## src/rtl/disp_scan_ctrl.sv

```systemverilog
// disp_scan_ctrl: 4-digit multiplexed 7-segment scan controller.
// Each digit owns a slot of PRESCALE clocks. The first clock of a slot is a
// dark guard cycle that suppresses ghosting. Digit registers are written as
// raw segment patterns or as hex nibbles, and the display can be blanked.
//
// Optional feature: define DISP_LZB_EN to add leading-zero blanking.
//
// Ports:
//   clk        - single clock, rising edge
//   rst        - synchronous active-high reset
//   wr_en      - write strobe for digit register wr_addr
//   wr_addr    - digit index written (0 = rightmost)
//   wr_hex     - 1: decode wr_data[3:0] as hex (dp from wr_data[7]); 0: raw pattern
//   wr_data    - raw pattern bit0=a .. bit6=g, bit7=dp
//   blank      - display blank request, registered
//   seg        - active-high segment bus, same bit order as wr_data
//   an         - active-high one-hot digit enable
//   frame_done - one-cycle pulse in the last cycle of each 4-digit scan
module disp_scan_ctrl #(
    parameter int unsigned PRESCALE = 4
) (
    input  logic       clk,
    input  logic       rst,
    input  logic       wr_en,
    input  logic [1:0] wr_addr,
    input  logic       wr_hex,
    input  logic [7:0] wr_data,
    input  logic       blank,
    output logic [7:0] seg,
    output logic [3:0] an,
    output logic       frame_done
);

    localparam int unsigned CNT_W   = 8;
    localparam int unsigned IDX_W   = 2;
    localparam int unsigned NDIG    = 4;
    localparam logic [CNT_W-1:0] CNT_MAX = CNT_W'(PRESCALE - 1);

    // Registered state
    logic [CNT_W-1:0] cnt;
    logic [IDX_W-1:0] idx;
    logic [7:0]       dreg [NDIG];
    logic             blank_q;

    // Next-state signals
    logic [CNT_W-1:0] cnt_next;
    logic [IDX_W-1:0] idx_next;
    logic [7:0]       wr_val;
    logic             slot_end;

    // Per-digit suppression from leading-zero blanking (all zero when disabled)
    logic [NDIG-1:0]  sup_mask;

    // 7-segment patterns for hex digits, bits 6:0 = g..a
    function automatic logic [6:0] hex_to_seg(input logic [3:0] nib);
        logic [6:0] p;
        case (nib)
            4'h0:    p = 7'h3F;
            4'h1:    p = 7'h06;
            4'h2:    p = 7'h5B;
            4'h3:    p = 7'h4F;
            4'h4:    p = 7'h66;
            4'h5:    p = 7'h6D;
            4'h6:    p = 7'h7D;
            4'h7:    p = 7'h07;
            4'h8:    p = 7'h7F;
            4'h9:    p = 7'h6F;
            4'hA:    p = 7'h77;
            4'hB:    p = 7'h7C;
            4'hC:    p = 7'h39;
            4'hD:    p = 7'h5E;
            4'hE:    p = 7'h79;
            default: p = 7'h71;
        endcase
        return p;
    endfunction

    // Prescaler / scan index advance and write data formatting
    always_comb begin
        slot_end = (cnt == CNT_MAX);
        cnt_next = cnt + CNT_W'(1);
        idx_next = idx;
        if (slot_end) begin
            cnt_next = '0;
            idx_next = idx + IDX_W'(1);
        end
        wr_val = wr_data;
        if (wr_hex) begin
            wr_val = {wr_data[7], hex_to_seg(wr_data[3:0])};
        end
    end

    // State registers; reset wins over a coincident write
    always_ff @(posedge clk) begin
        if (rst) begin
            cnt     <= '0;
            idx     <= '0;
            blank_q <= 1'b0;
            for (int i = 0; i < NDIG; i++) begin
                dreg[i] <= '0;
            end
        end else begin
            cnt     <= cnt_next;
            idx     <= idx_next;
            blank_q <= blank;
            if (wr_en) begin
                dreg[wr_addr] <= wr_val;
            end
        end
    end

`ifdef DISP_LZB_EN
    // Zero flag per digit: set by hex 0 without dp, cleared by any other write
    logic [NDIG-1:0] zflag;

    always_ff @(posedge clk) begin
        if (rst) begin
            zflag <= '0;
        end else if (wr_en) begin
            zflag[wr_addr] <= wr_hex && (wr_data[3:0] == 4'h0) && !wr_data[7];
        end
    end

    // Digit k is dark when it and every digit to its left hold a zero
    always_comb begin
        sup_mask    = '0;
        sup_mask[3] = zflag[3];
        sup_mask[2] = zflag[3] & zflag[2];
        sup_mask[1] = zflag[3] & zflag[2] & zflag[1];
    end
`else
    assign sup_mask = '0;
`endif

    // Output decode from registered state only
    always_comb begin
        seg        = '0;
        an         = '0;
        frame_done = slot_end && (idx == IDX_W'(3));
        if ((cnt != '0) && !blank_q && !sup_mask[idx]) begin
            seg = dreg[idx];
            an  = 4'b0001 << idx;
        end
    end

endmodule
```

## config.mk

```make
export PLATFORM = asap7
export DESIGN_NAME = disp_scan_ctrl
export DESIGN_NICKNAME = d
export VERILOG_FILES = /design/src/rtl/disp_scan_ctrl.sv
export SDC_FILE = /design/constraint.sdc
export NUM_CORES = 1
export LEC_CHECK = 0
export BUFFER_PORTS_ARGS = -buffer_cell BUFx4_ASAP7_75t_R
export CORE_ASPECT_RATIO = 2
export CORE_MARGIN = 0.5
export CORE_UTILIZATION = 55
export CORNER = BC
export DETAILED_ROUTE_END_ITERATION = 8
export PLACE_DENSITY = 0.83
export SLEW_MARGIN = 20
export SYNTH_ARGS = -nofsm -noshare
export SYNTH_HDL_FRONTEND = slang
export SYNTH_SLANG_ARGS = --single-unit
```

## constraint.sdc

```tcl
# times in ps, capacitances in fF
create_clock -name clk -period 473 [get_ports clk]
set_input_delay 94.6 -clock clk [delete_from_list [all_inputs] [get_ports clk]]
set_output_delay 94.6 -clock clk [all_outputs]
set_load 0.5 [all_outputs]
```

==> flow_metrics.env, run 1 <==
export IMPL_max_slew_margin_pct=40.3
export IMPL_fill_cells=340
export IMPL_synth_seq_cells=45
export IMPL_fin_skew_ps=2.22
export IMPL_r2r_slack_ps=288
export IMPL_crit_path_max_incr_delay_ps=109
export IMPL_synth_compound_gate_area_share_pct=29.1
export IMPL_synth_fa_ha_area_share_pct=0.372
export IMPL_timing_max_transition_violations_final=0
export IMPL_starting_density_of_the_core_pct=56.8
export IMPL_largest_family_of_logic_cells_by_synthesized_area="compound AO/OA/AOI/OAI gates"
export IMPL_detailed_place_hpwl_um=494
export IMPL_yosys_area_share_simple_pct=23.2
export IMPL_layout_core_utilization_pct=65.4
export IMPL_design_final_nets=321
export IMPL_synth_top_cell_area_share_pct=37.2
export IMPL_final_cell_count_no_fill=389
export IMPL_critPathLaunchType="register"
export IMPL_cell_internal_pwr_w=0.000256
export IMPL_global_route_overflow=0
export IMPL_timing_critical_path_cells="OA211x2 -> OA21x2 -> BUFx4"
export IMPL_worst_skew_pair_late_latency_ps=43
export IMPL_crit_path_end_kind="output pin"
export IMPL_synthFlopType="DFFHQNx1"
export IMPL_dr_pass1_iters=4
export IMPL_detail_route_wl_per_cell_um=1.61
export IMPL_routabilityCongestion=0.547
export IMPL_p_leak_nw=26.3
export IMPL_share_of_synthesized_registers_carrying_an_async_set_or_reset_pct=0
export IMPL_grt_start_max_net_pins=33
export IMPL_mappedNetlistNets=302
export IMPL_cts_repair_resized=0
export IMPL_worst_slew_pin_transition_ps=191
export IMPL_peak_fanout_along_the_critical_path=32
export IMPL_drt_iter0_drc=61
export IMPL_synthDistinctLibCells=27
export IMPL_mappedNetlistArea_um2=35.3
export IMPL_drc=0
export IMPL_post_route_worst_hold_slack_ps=44.5
export IMPL_seq_power_share_pct=46.4
export IMPL_fp_dieArea_um2=82.2
export IMPL_power_density_of_the_placed_cells_nw_per_um2=8210
export IMPL_post_route_cells_drive_above_1_share_pct=35.5
export IMPL_die_height_um=12.3
export IMPL_synth_avg_cell_area_um2=0.123
export IMPL_fin_crit_sh_pct=71.6
export IMPL_outcome="finished, final reports clean"
export IMPL_hold_buffers=0
export IMPL_cts_max_path_buffers=2
export IMPL_port_buffers=27
export IMPL_grt_total_usage_pct=9.92
export IMPL_clock_tree_from_tritoncts="done"
export IMPL_critPathArrivalTime_ps=244
export IMPL_power_switching_share_pct=23.4
export IMPL_cts_max_level=2
export IMPL_finalHoldViolations=0
export IMPL_cts_inserted_buffers=5
export IMPL_layout_setup_ws_ps=134
export IMPL_slowest_stage="DFFHQNx1"
export IMPL_timing_final_setup_violations=0
export IMPL_first_pass_grt_wire_length_um=1020
export IMPL_yosysSeqAreaShare_pct=37.2
export IMPL_cts_reportedPaths_clkPinSlew_ps=20
export IMPL_clock_sinks=45
export IMPL_synth_top_cell_by_area="DFFHQNx1"
export IMPL_dp_slack_ps=184
export IMPL_post_route_minimum_period_ps=339
export IMPL_post_synthesis_xor_xnor_area_fraction_pct=2.27
export IMPL_worst_hold_path_type="register to register"
export IMPL_criticalPathCategory="register to output pin"
export IMPL_cp_data_required_time_ps=378
export IMPL_routed_via_count=2457
export IMPL_post_synth_main_area_contributors="DFFHQNx1, OA211x2, OA21x2, AND2x2, NAND2x1"
export IMPL_ir_worst_vdd_mv=7.14
export IMPL_postCtsSetupBuffers=0
export IMPL_syn_inst=287
export IMPL_routed_via_density=6.32
export IMPL_pwr_share_clk_pct=39.1
export IMPL_ys_warn_count=1
export IMPL_dp_cells=381
export IMPL_row_count=41
export IMPL_setup_total_neg_slack_ps=0
export IMPL_cts_root_buffer_cell="BUFx4"
export IMPL_max_clock_freq_ghz=2.95
export IMPL_area_growth_pct=15.2
export IMPL_power_switching_w=0.0000780
export IMPL_rsz0062_at_grt="false"
export IMPL_coreArea_um2=62.2
export IMPL_antenna_cells=0
export IMPL_max_cap_viols=0
export IMPL_power_share_of_the_combinational_group_pct=14.5
export IMPL_io_pins=28
export IMPL_routed_wirelength_um=627
export IMPL_antenna_violating_nets_post_route=0
export IMPL_dieWidth_um=6.67
export IMPL_first_global_vias=2307
## power by group through the flow
| stage | clock network [W] | registers, W | logic [W] |
|---|---|---|---|
| 2_1_floorplan | 0 | 0.000160 | 0.0000393 |
| 3_3_place_gp | 0 | 0.000161 | 0.0000481 |
| 3_5_place_dp | 0 | 0.000161 | 0.0000484 |
| 4_1_cts | 0.000131 | 0.000155 | 0.0000485 |
| 5_1_grt | 0.000135 | 0.000155 | 0.0000508 |
| 6_report | 0.000130 | 0.000155 | 0.0000485 |
## state kept, by name (all words and copies together) (netlist names), named ones only
register / cells
idx: 2
cnt: 8
blank_q: 1
dreg: 32
## worst max-delay path, delay by kind of cell (launching register included)
family / cells / cell delay [ps]
flops: 1 / 109
buf+inv: 1 / 17
compound gates: 2 / 70
## worst paths after layout
path | startpoint | end | cells after the start
worst min-delay path | dreg[2][7] | dreg[2][7] | 2
worst max register to register | cnt[0] | cnt[7] | 5
worst min register to register | dreg[2][7] | dreg[2][7] | 2
worst max-delay path | register | seg[4] | 3
## stage by stage
step                cell area (um2)  power, W
floorplan                      35.3  0.000199
global placement               39.3  0.000209
detailed placement             39.3  0.000209
CTS                            40.7  0.000334
global route                   40.7  0.000340
finish                         40.7  0.000334
## per-layer routing
layer / GRT usage, % / routed length [um] / vias up
M6: 0 / 0 / 0
M7: 0 / 0 / -
M5: 3.40 / 17 / 0
M1: - / - / 1034
M3: 24.1 / 380 / 80
M2: 18.3 / 207 / 1328
M4: 1.53 / 20 / 15
## cells in the mapped netlist (3+ instances only)
cell type and instances:
AND3x1 18, NAND2x1 22, XOR2x2 3, OAI21x1 15, AND2x2 22, NOR2x1 8
AO21x1 15, INVx1 37, AOI21x1 4, OA21x2 22, OR4x1 5, AO32x1 9
AO22x1 4, BUFx2 12, OR3x1 7, AND4x1 6, OA211x2 21, DFFHQNx1 45
## cell type report
type	count	area [um2]	share of cell area, %
sequential	45	13.1	32.3
inverter	37	1.62	3.98
tap	82	2.39	5.88
clock buffer	8	1.41	3.48
timing repair buffer	27	2.76	6.77
multi-input combinational	190	19.4	47.6
## cell usage in the layout, fill, tap and decap left out, drive strengths merged, types with 9 or more instances in the layout
cell type,Yosys,layout
AO21,15,15
OA211,21,21
BUF,15,35
OA21,22,22
OAI21,15,15
AND3,18,18
INV,37,37
DFFHQN,45,45
NAND2,22,22
AND2,23,23
AO32,9,9
## kinds of logic after synthesis
logic type,after synthesis
compound gates,93
simple gates,91
xor+xnor,5
flops,45
buf+inv,52
fa+ha+maj,1
(Power assumes the default switching activity.)
==> run 2: changes to the inputs <==
ABC_AREA = 1   (was default)
CORE_UTILIZATION = 54   (was 55)
PLACE_DENSITY = 0.84   (was 0.83)
clock period = 274 ps   (was 473 ps; I/O delays follow)
==> run 2 against run 1 <==
Effect of this change:
- worst setup slack worse by 120 ps
- die area is 8.0% higher
- sequential share of layout area decreased by 1.8 points
- wire length rose by 1.6%
- via count rose by 2.5%
- synthesized cell count up 12%
- critical path depth is 3 higher
- sequential cell count stayed put
- design area grew 5.8%
- register-to-register slack lost 190 ps
- critical path type unchanged
- highest routed layer unchanged
==> flow_metrics.env, run 2 <==
export IMPL_setup_total_neg_slack_ps=0
export IMPL_worstHoldPathCells=2
export IMPL_clock_sinks=45
export IMPL_die_height_um=12.8
export IMPL_grt_m4_usage_pct=1.82
export IMPL_cts_max_level=2
export IMPL_synth_seq_cells=45
export IMPL_worst_hold_path_type="input pin to register"
export IMPL_post_synth_main_area_contributors="DFFHQNx1, OA21x2, OAI21x1, NAND2x1, INVx1"
export IMPL_mappedNetlistNets=336
export IMPL_slowest_stage="DFFHQNx1"
export IMPL_grt_start_max_net_pins=17
export IMPL_routed_wirelength_um=637
export IMPL_detailed_place_hpwl_um=535
export IMPL_power_total_w=0.000549
export IMPL_design_final_nets=359
export IMPL_p_leak_nw=27.0
export IMPL_port_buffers=27
export IMPL_ys_warn_count=1
export IMPL_cell_internal_pwr_w=0.000403
export IMPL_layout_top_registers="dreg: 32 flops, cnt: 8 flops, idx: 2 flops"
export IMPL_antenna_cells=0
export IMPL_global_route_peak_usage_layer="M3"
export IMPL_synth_most_common_cell="INVx1"
export IMPL_layout_core_utilization_pct=63.5
export IMPL_max_clock_freq_ghz=3.88
export IMPL_reg2regPathDepth=6
export IMPL_final_seq_area_um2=13.1
export IMPL_worst_slew_pin_transition_ps=109
export IMPL_crit_path_end_kind="output pin"
export IMPL_hold_end="blank_q"
export IMPL_final_cell_count_no_fill=431
export IMPL_io_pins=28
export IMPL_timing_final_setup_violations=0
export IMPL_ir_worst_vdd_mv=8.45
export IMPL_mappedNetlistArea_um2=37.8
export IMPL_first_global_vias=2444
export IMPL_starting_density_of_the_core_pct=55.9
export IMPL_cts_root_buffer_cell="BUFx4"
export IMPL_mostFrequentLayoutCell="INVx1"
export IMPL_routed_via_count=2519
export IMPL_power_density_of_the_placed_cells_nw_per_um2=12800
export IMPL_largest_register="dreg"
export IMPL_synth_top_cell_by_area="DFFHQNx1"
export IMPL_max_cap_viols=0
export IMPL_r2r_slack_ps=95
export IMPL_global_route_overflow=0
export IMPL_globalRoutem2Util_pct=16.2
export IMPL_timing_critical_path_cells="NAND2x1 -> NOR2x1 -> INVx1 -> OA21x2 -> AND3x1 -> BUFx4"
export IMPL_mostFrequentLayoutCells="INVx1, OA21x2, DFFHQNx1, NAND2x1, BUFx4"
export IMPL_holdCritStartpoint="blank"
export IMPL_synth_avg_cell_area_um2=0.118
export IMPL_synthFlopType="DFFHQNx1"
export IMPL_global_route_usage_m3_pct=24.1
export IMPL_drt_iter0_drc=13
export IMPL_peak_fanout_along_the_critical_path=12
export IMPL_coreArea_um2=67.7
export IMPL_yosysSeqAreaShare_pct=34.7
export IMPL_rsz0062_at_grt="false"
export IMPL_post_route_minimum_period_ps=258
export IMPL_drc=0
export IMPL_cts_reportedPaths_clkPinSlew_ps=18
export IMPL_synth_top_cell_area_share_pct=34.7
export IMPL_fill_cells=351
export IMPL_area_growth_pct=13.8
export IMPL_largest_register_ffs=32
export IMPL_dp_cells=423
export IMPL_cp_data_required_time_ps=219
export IMPL_hold_buffers=0
export IMPL_routabilityCongestion=0.525
export IMPL_syn_inst=321
export IMPL_post_route_cells_drive_above_1_share_pct=31.3
export IMPL_critPathArrivalTime_ps=203
export IMPL_first_pass_grt_wire_length_um=1070
export IMPL_synth_cells_most_frequent="INVx1, OA21x2, DFFHQNx1, NAND2x1, OAI21x1"
export IMPL_antenna_violating_nets_post_route=0
export IMPL_worstReg2RegEnd="cnt[2]"
export IMPL_grt_total_usage_pct=9.57
export IMPL_critPathLaunchType="register"
export IMPL_fin_skew_ps=1.88
export IMPL_post_route_cell_area_um2=43.0
export IMPL_criticalPathCategory="register to output pin"
export IMPL_postCtsSetupBuffers=0
export IMPL_dr_pass1_iters=2
export IMPL_finalHoldViolations=0
export IMPL_cts_repair_resized=0
export IMPL_seq_power_share_pct=48.3
export IMPL_pwr_share_clk_pct=32.1
export IMPL_crit_reg2reg_launch="cnt[0]"
export IMPL_max_slew_margin_pct=66.0
export IMPL_clock_tree_from_tritoncts="done"
export IMPL_outcome="finished, final reports clean"
export IMPL_fin_crit_sh_pct=94.0
export IMPL_power_share_of_the_combinational_group_pct=19.6
export IMPL_fp_dieArea_um2=88.8
export IMPL_post_dp_cell_area_um2=42.0
export IMPL_synthDistinctLibCells=27
export IMPL_share_of_synthesized_registers_carrying_an_async_set_or_reset_pct=0
export IMPL_power_switching_w=0.000146
export IMPL_row_count=43
export IMPL_detail_route_wl_per_cell_um=1.48
export IMPL_crit_path_max_incr_delay_ps=46
export IMPL_power_switching_share_pct=26.6
export IMPL_worst_skew_pair_late_latency_ps=42
export IMPL_cts_max_path_buffers=2
export IMPL_cts_inserted_buffers=5
export IMPL_routed_via_density=5.84
export IMPL_timing_max_transition_violations_final=0
export IMPL_dieWidth_um=6.92
export IMPL_multi_input_comb_area_um2=20.5
run 2: cell types whose count changed in the layout (fill, tap and decap cells not counted), moves of 10 or more:
cell     before  now
OA21x2       22   51
OA211x2      21    0
INVx1        37   56
NOR2x1        8   25
AOI21x1       4   18
AND2x2       22    9
OAI21x1      15   28
NAND2x1      22   32
run 2: how the worst max path moves through the flow:
| stage | from | endpoint | slack [ps] | cells after the start |
|---|---|---|---|---|
| floorplan | cnt[2] | an[1] | 80 | 5 |
| global placement | cnt[7] | an[0] | 66 | 6 |
| detailed placement | cnt[7] | an[0] | 65 | 6 |
| CTS | cnt[7] | an[0] | 17 | 6 |
| global route | cnt[7] | an[2] | 8 | 6 |
| finish | cnt[7] | an[0] | 16 | 6 |
run 2: logic make-up (layout without fill, tap and decap cells):
group | count (synthesis) | count (layout) | synth area share [%]
and+or+nand+nor | 91 | 91 | 22.5
AOI/OAI and AO/OA | 110 | 110 | 31.3
xor gates and xnor gates | 1 | 1 | 0.424
buffers and inverters | 74 | 98 | 11.0
DFF | 45 | 45 | 34.7
run 2: layout make-up:
| type | count | share of cell area (%) |
|---|---|---|
| timing repair buffer | 31 | 7.22 |
| inverter | 59 | 6.30 |
| sequential | 45 | 30.5 |
| tap | 86 | 5.83 |
| multi-input combinational | 202 | 47.7 |
| clock buffer | 8 | 2.44 |
run 2: power by group through the flow:
| stage | logic (W) | registers, W | clock network (W) |
|---|---|---|---|
| floorplan | 0.0000913 | 0.000274 | 0 |
| global placement | 0.000107 | 0.000274 | 0 |
| detailed placement | 0.000108 | 0.000275 | 0 |
| CTS | 0.000108 | 0.000265 | 0.000178 |
| global route | 0.000113 | 0.000266 | 0.000185 |
| finish | 0.000108 | 0.000265 | 0.000176 |
run 2: stage by stage:
stage	hold slack [ps]	setup WS (ps)
detailed placement	37.0	65.0
floorplan	33.3	80.0
global route	26.4	8.36
finish	28.7	16.4
global placement	36.0	66.1
CTS	27.8	16.7
run 2: metal layers:
layer  vias to the layer above  wire length, um
M6                           0                0
M3                          66              396
M7                           -                0
M1                        1075                -
M2                        1370              204
M5                           0               14
M4                           8               22
run 2: worst max-delay path, delay by kind of cell, from the launching register on:
family,cells,cell delay [ps]
flops,1,46
buf+inv,2,31
compound gates,1,29
simple gates,3,50
==> run 3: changes to the inputs <==
CORE_UTILIZATION = 55   (was 54)
CTS_BUF_LIST = BUFx16f_ASAP7_75t_R   (was default)
PLACE_DENSITY = 0.83   (was 0.84)
clock period = 300 ps   (was 274 ps; I/O delays follow)
==> run 3 against run 2 <==
Effect of this change:
- via count grew 1.9%
- critical endpoint is now seg[3]
- design area grew 1.3%
- total power grew 7.0%
- highest routed layer unchanged
- largest cell class unchanged
- global-route usage shrank 0.57 points
- core utilization grew 1.4 points
- clock power grew 39%
- critical path type unchanged
- first-iteration DRC count grew to 2.5 times the previous value
==> flow_metrics.env, run 3 (same netlist as run 2, synthesis figures left out) <==
export IMPL_routabilityCongestion=0.513
export IMPL_routed_via_count=2568
export IMPL_grt_total_usage_pct=9.00
export IMPL_largest_register_ffs=32
export IMPL_post_route_cells_drive_above_1_share_pct=30.6
export IMPL_crit_path_end_kind="output pin"
export IMPL_routed_via_density=5.99
export IMPL_dr_pass1_iters=2
export IMPL_row_count=43
export IMPL_p_leak_nw=27.5
export IMPL_die_height_um=12.7
export IMPL_r2r_slack_ps=122
export IMPL_dr_wl_m3_um=337
export IMPL_fin_crit_sh_pct=83.5
export IMPL_mostFrequentLayoutCell="INVx1"
export IMPL_max_cap_viols=0
export IMPL_ir_worst_vdd_mv=12.2
export IMPL_crit_path_max_incr_delay_ps=51
export IMPL_area_growth_pct=15.2
export IMPL_slowest_stage="DFFHQNx1"
export IMPL_worstHoldPathCells=1
export IMPL_cts_root_buffer_cell="BUFx16f"
export IMPL_outcome="finished, final reports clean"
export IMPL_antenna_violating_nets_post_route=0
export IMPL_worstReg2RegEnd="cnt[6]"
export IMPL_design_final_nets=357
export IMPL_first_global_vias=2583
export IMPL_fin_skew_ps=1.63
export IMPL_routedLengthm2_um=220
export IMPL_fp_dieArea_um2=87.3
export IMPL_first_pass_grt_wire_length_um=1040
export IMPL_power_total_w=0.000588
export IMPL_clock_tree_from_tritoncts="done"
export IMPL_crit_reg2reg_launch="cnt[0]"
export IMPL_hold_buffers=0
export IMPL_detailed_place_hpwl_um=469
export IMPL_m4RoutedLength_um=34
export IMPL_drc=0
export IMPL_layout_top_registers="dreg: 32 flops, cnt: 8 flops, idx: 2 flops"
export IMPL_max_clock_freq_ghz=3.99
export IMPL_cts_repair_resized=0
export IMPL_timing_final_setup_violations=0
export IMPL_peak_fanout_along_the_critical_path=9
export IMPL_reg2regPathDepth=6
export IMPL_worst_skew_pair_late_latency_ps=31
export IMPL_critPathLaunchType="register"
export IMPL_clock_sinks=45
export IMPL_dieWidth_um=6.86
export IMPL_power_density_of_the_placed_cells_nw_per_um2=13500
export IMPL_cts_inserted_buffers=5
export IMPL_post_route_minimum_period_ps=251
export IMPL_layout_core_utilization_pct=65.0
export IMPL_port_buffers=27
export IMPL_max_slew_margin_pct=64.8
export IMPL_coreArea_um2=67.1
export IMPL_mostFrequentLayoutCells="INVx1, OA21x2, DFFHQNx1, NAND2x1, OAI21x1"
export IMPL_hold_end="dreg[0][7]"
export IMPL_drt_iter0_drc=33
export IMPL_critical_path_top_delay_family="compound AO/OA/AOI/OAI gates"
export IMPL_cp_data_required_time_ps=240
export IMPL_timing_critical_path_cells="INVx1 -> OA21x2 -> OA21x2 -> OA21x2 -> BUFx4"
export IMPL_io_pins=28
export IMPL_finalHoldViolations=0
export IMPL_crit_top_cell="OA21x2"
export IMPL_rsz0062_at_grt="false"
export IMPL_setup_total_neg_slack_ps=0
export IMPL_starting_density_of_the_core_pct=56.4
export IMPL_worst_hold_path_type="register to register"
export IMPL_criticalPathCategory="register to output pin"
export IMPL_fill_cells=366
export IMPL_routed_wirelength_um=606
export IMPL_postCtsSetupBuffers=0
export IMPL_cts_max_path_buffers=2
export IMPL_post_route_worst_hold_slack_ps=35.7
export IMPL_detail_route_wl_per_cell_um=1.41
export IMPL_largest_register="dreg"
export IMPL_holdCritStartpoint="dreg[0][7]"
export IMPL_worst_slew_pin_transition_ps=113
export IMPL_cts_max_level=2
export IMPL_global_route_overflow=0
export IMPL_timing_critical_path_buf_inv=2
export IMPL_timing_max_transition_violations_final=0
export IMPL_antenna_cells=0
export IMPL_grt_start_max_net_pins=17
export IMPL_critPathArrivalTime_ps=191
export IMPL_cts_reportedPaths_clkPinSlew_ps=9
## run 3: worst max path at each step
stage | from | end | cells after the start
6_report | register | seg[3] | 5
5_1_grt | register | seg[3] | 5
4_1_cts | cnt[7] | an[3] | 6
3_5_place_dp | wr_en | dreg[1][4] | 7
3_3_place_gp | wr_en | dreg[1][6] | 7
2_1_floorplan | cnt[2] | an[1] | 5
## run 3: layer usage
metal	share of wire (%)	track usage [%]	vias up
M2	36	18.6	1370
M1	-	-	1071
M5	2.1	2.33	0
M3	56	20.5	106
M6	0	0	0
M4	5.6	1.60	21
M7	0	0	-
## run 3: where the power goes
group	internal (W)	total, W	switching [W]
clock network	0.000155	0.000245	0.0000900
registers	0.000241	0.000245	0.00000450
logic	0.0000412	0.0000973	0.0000561
## run 3: stage by stage
step                instances  cell area [um2]  worst slack (ps)
global route              429             43.6              42.0
finish                    429             43.6              49.4
global placement          421             41.8              78.2
CTS                       429             43.6              47.8
detailed placement        421             41.8              77.0
floorplan                 321             37.8               101
## run 3: layout make-up
type                       count  area, um2  share of cell area (%)
timing repair buffer          29       2.93                    6.72
sequential                    45       13.1                    30.1
inverter                      59       2.71                    6.22
tap                           86       2.51                    5.75
clock buffer                   5       1.60                    3.68
clock inverter                 3      0.175                   0.401
multi-input combinational    202       20.5                    47.1
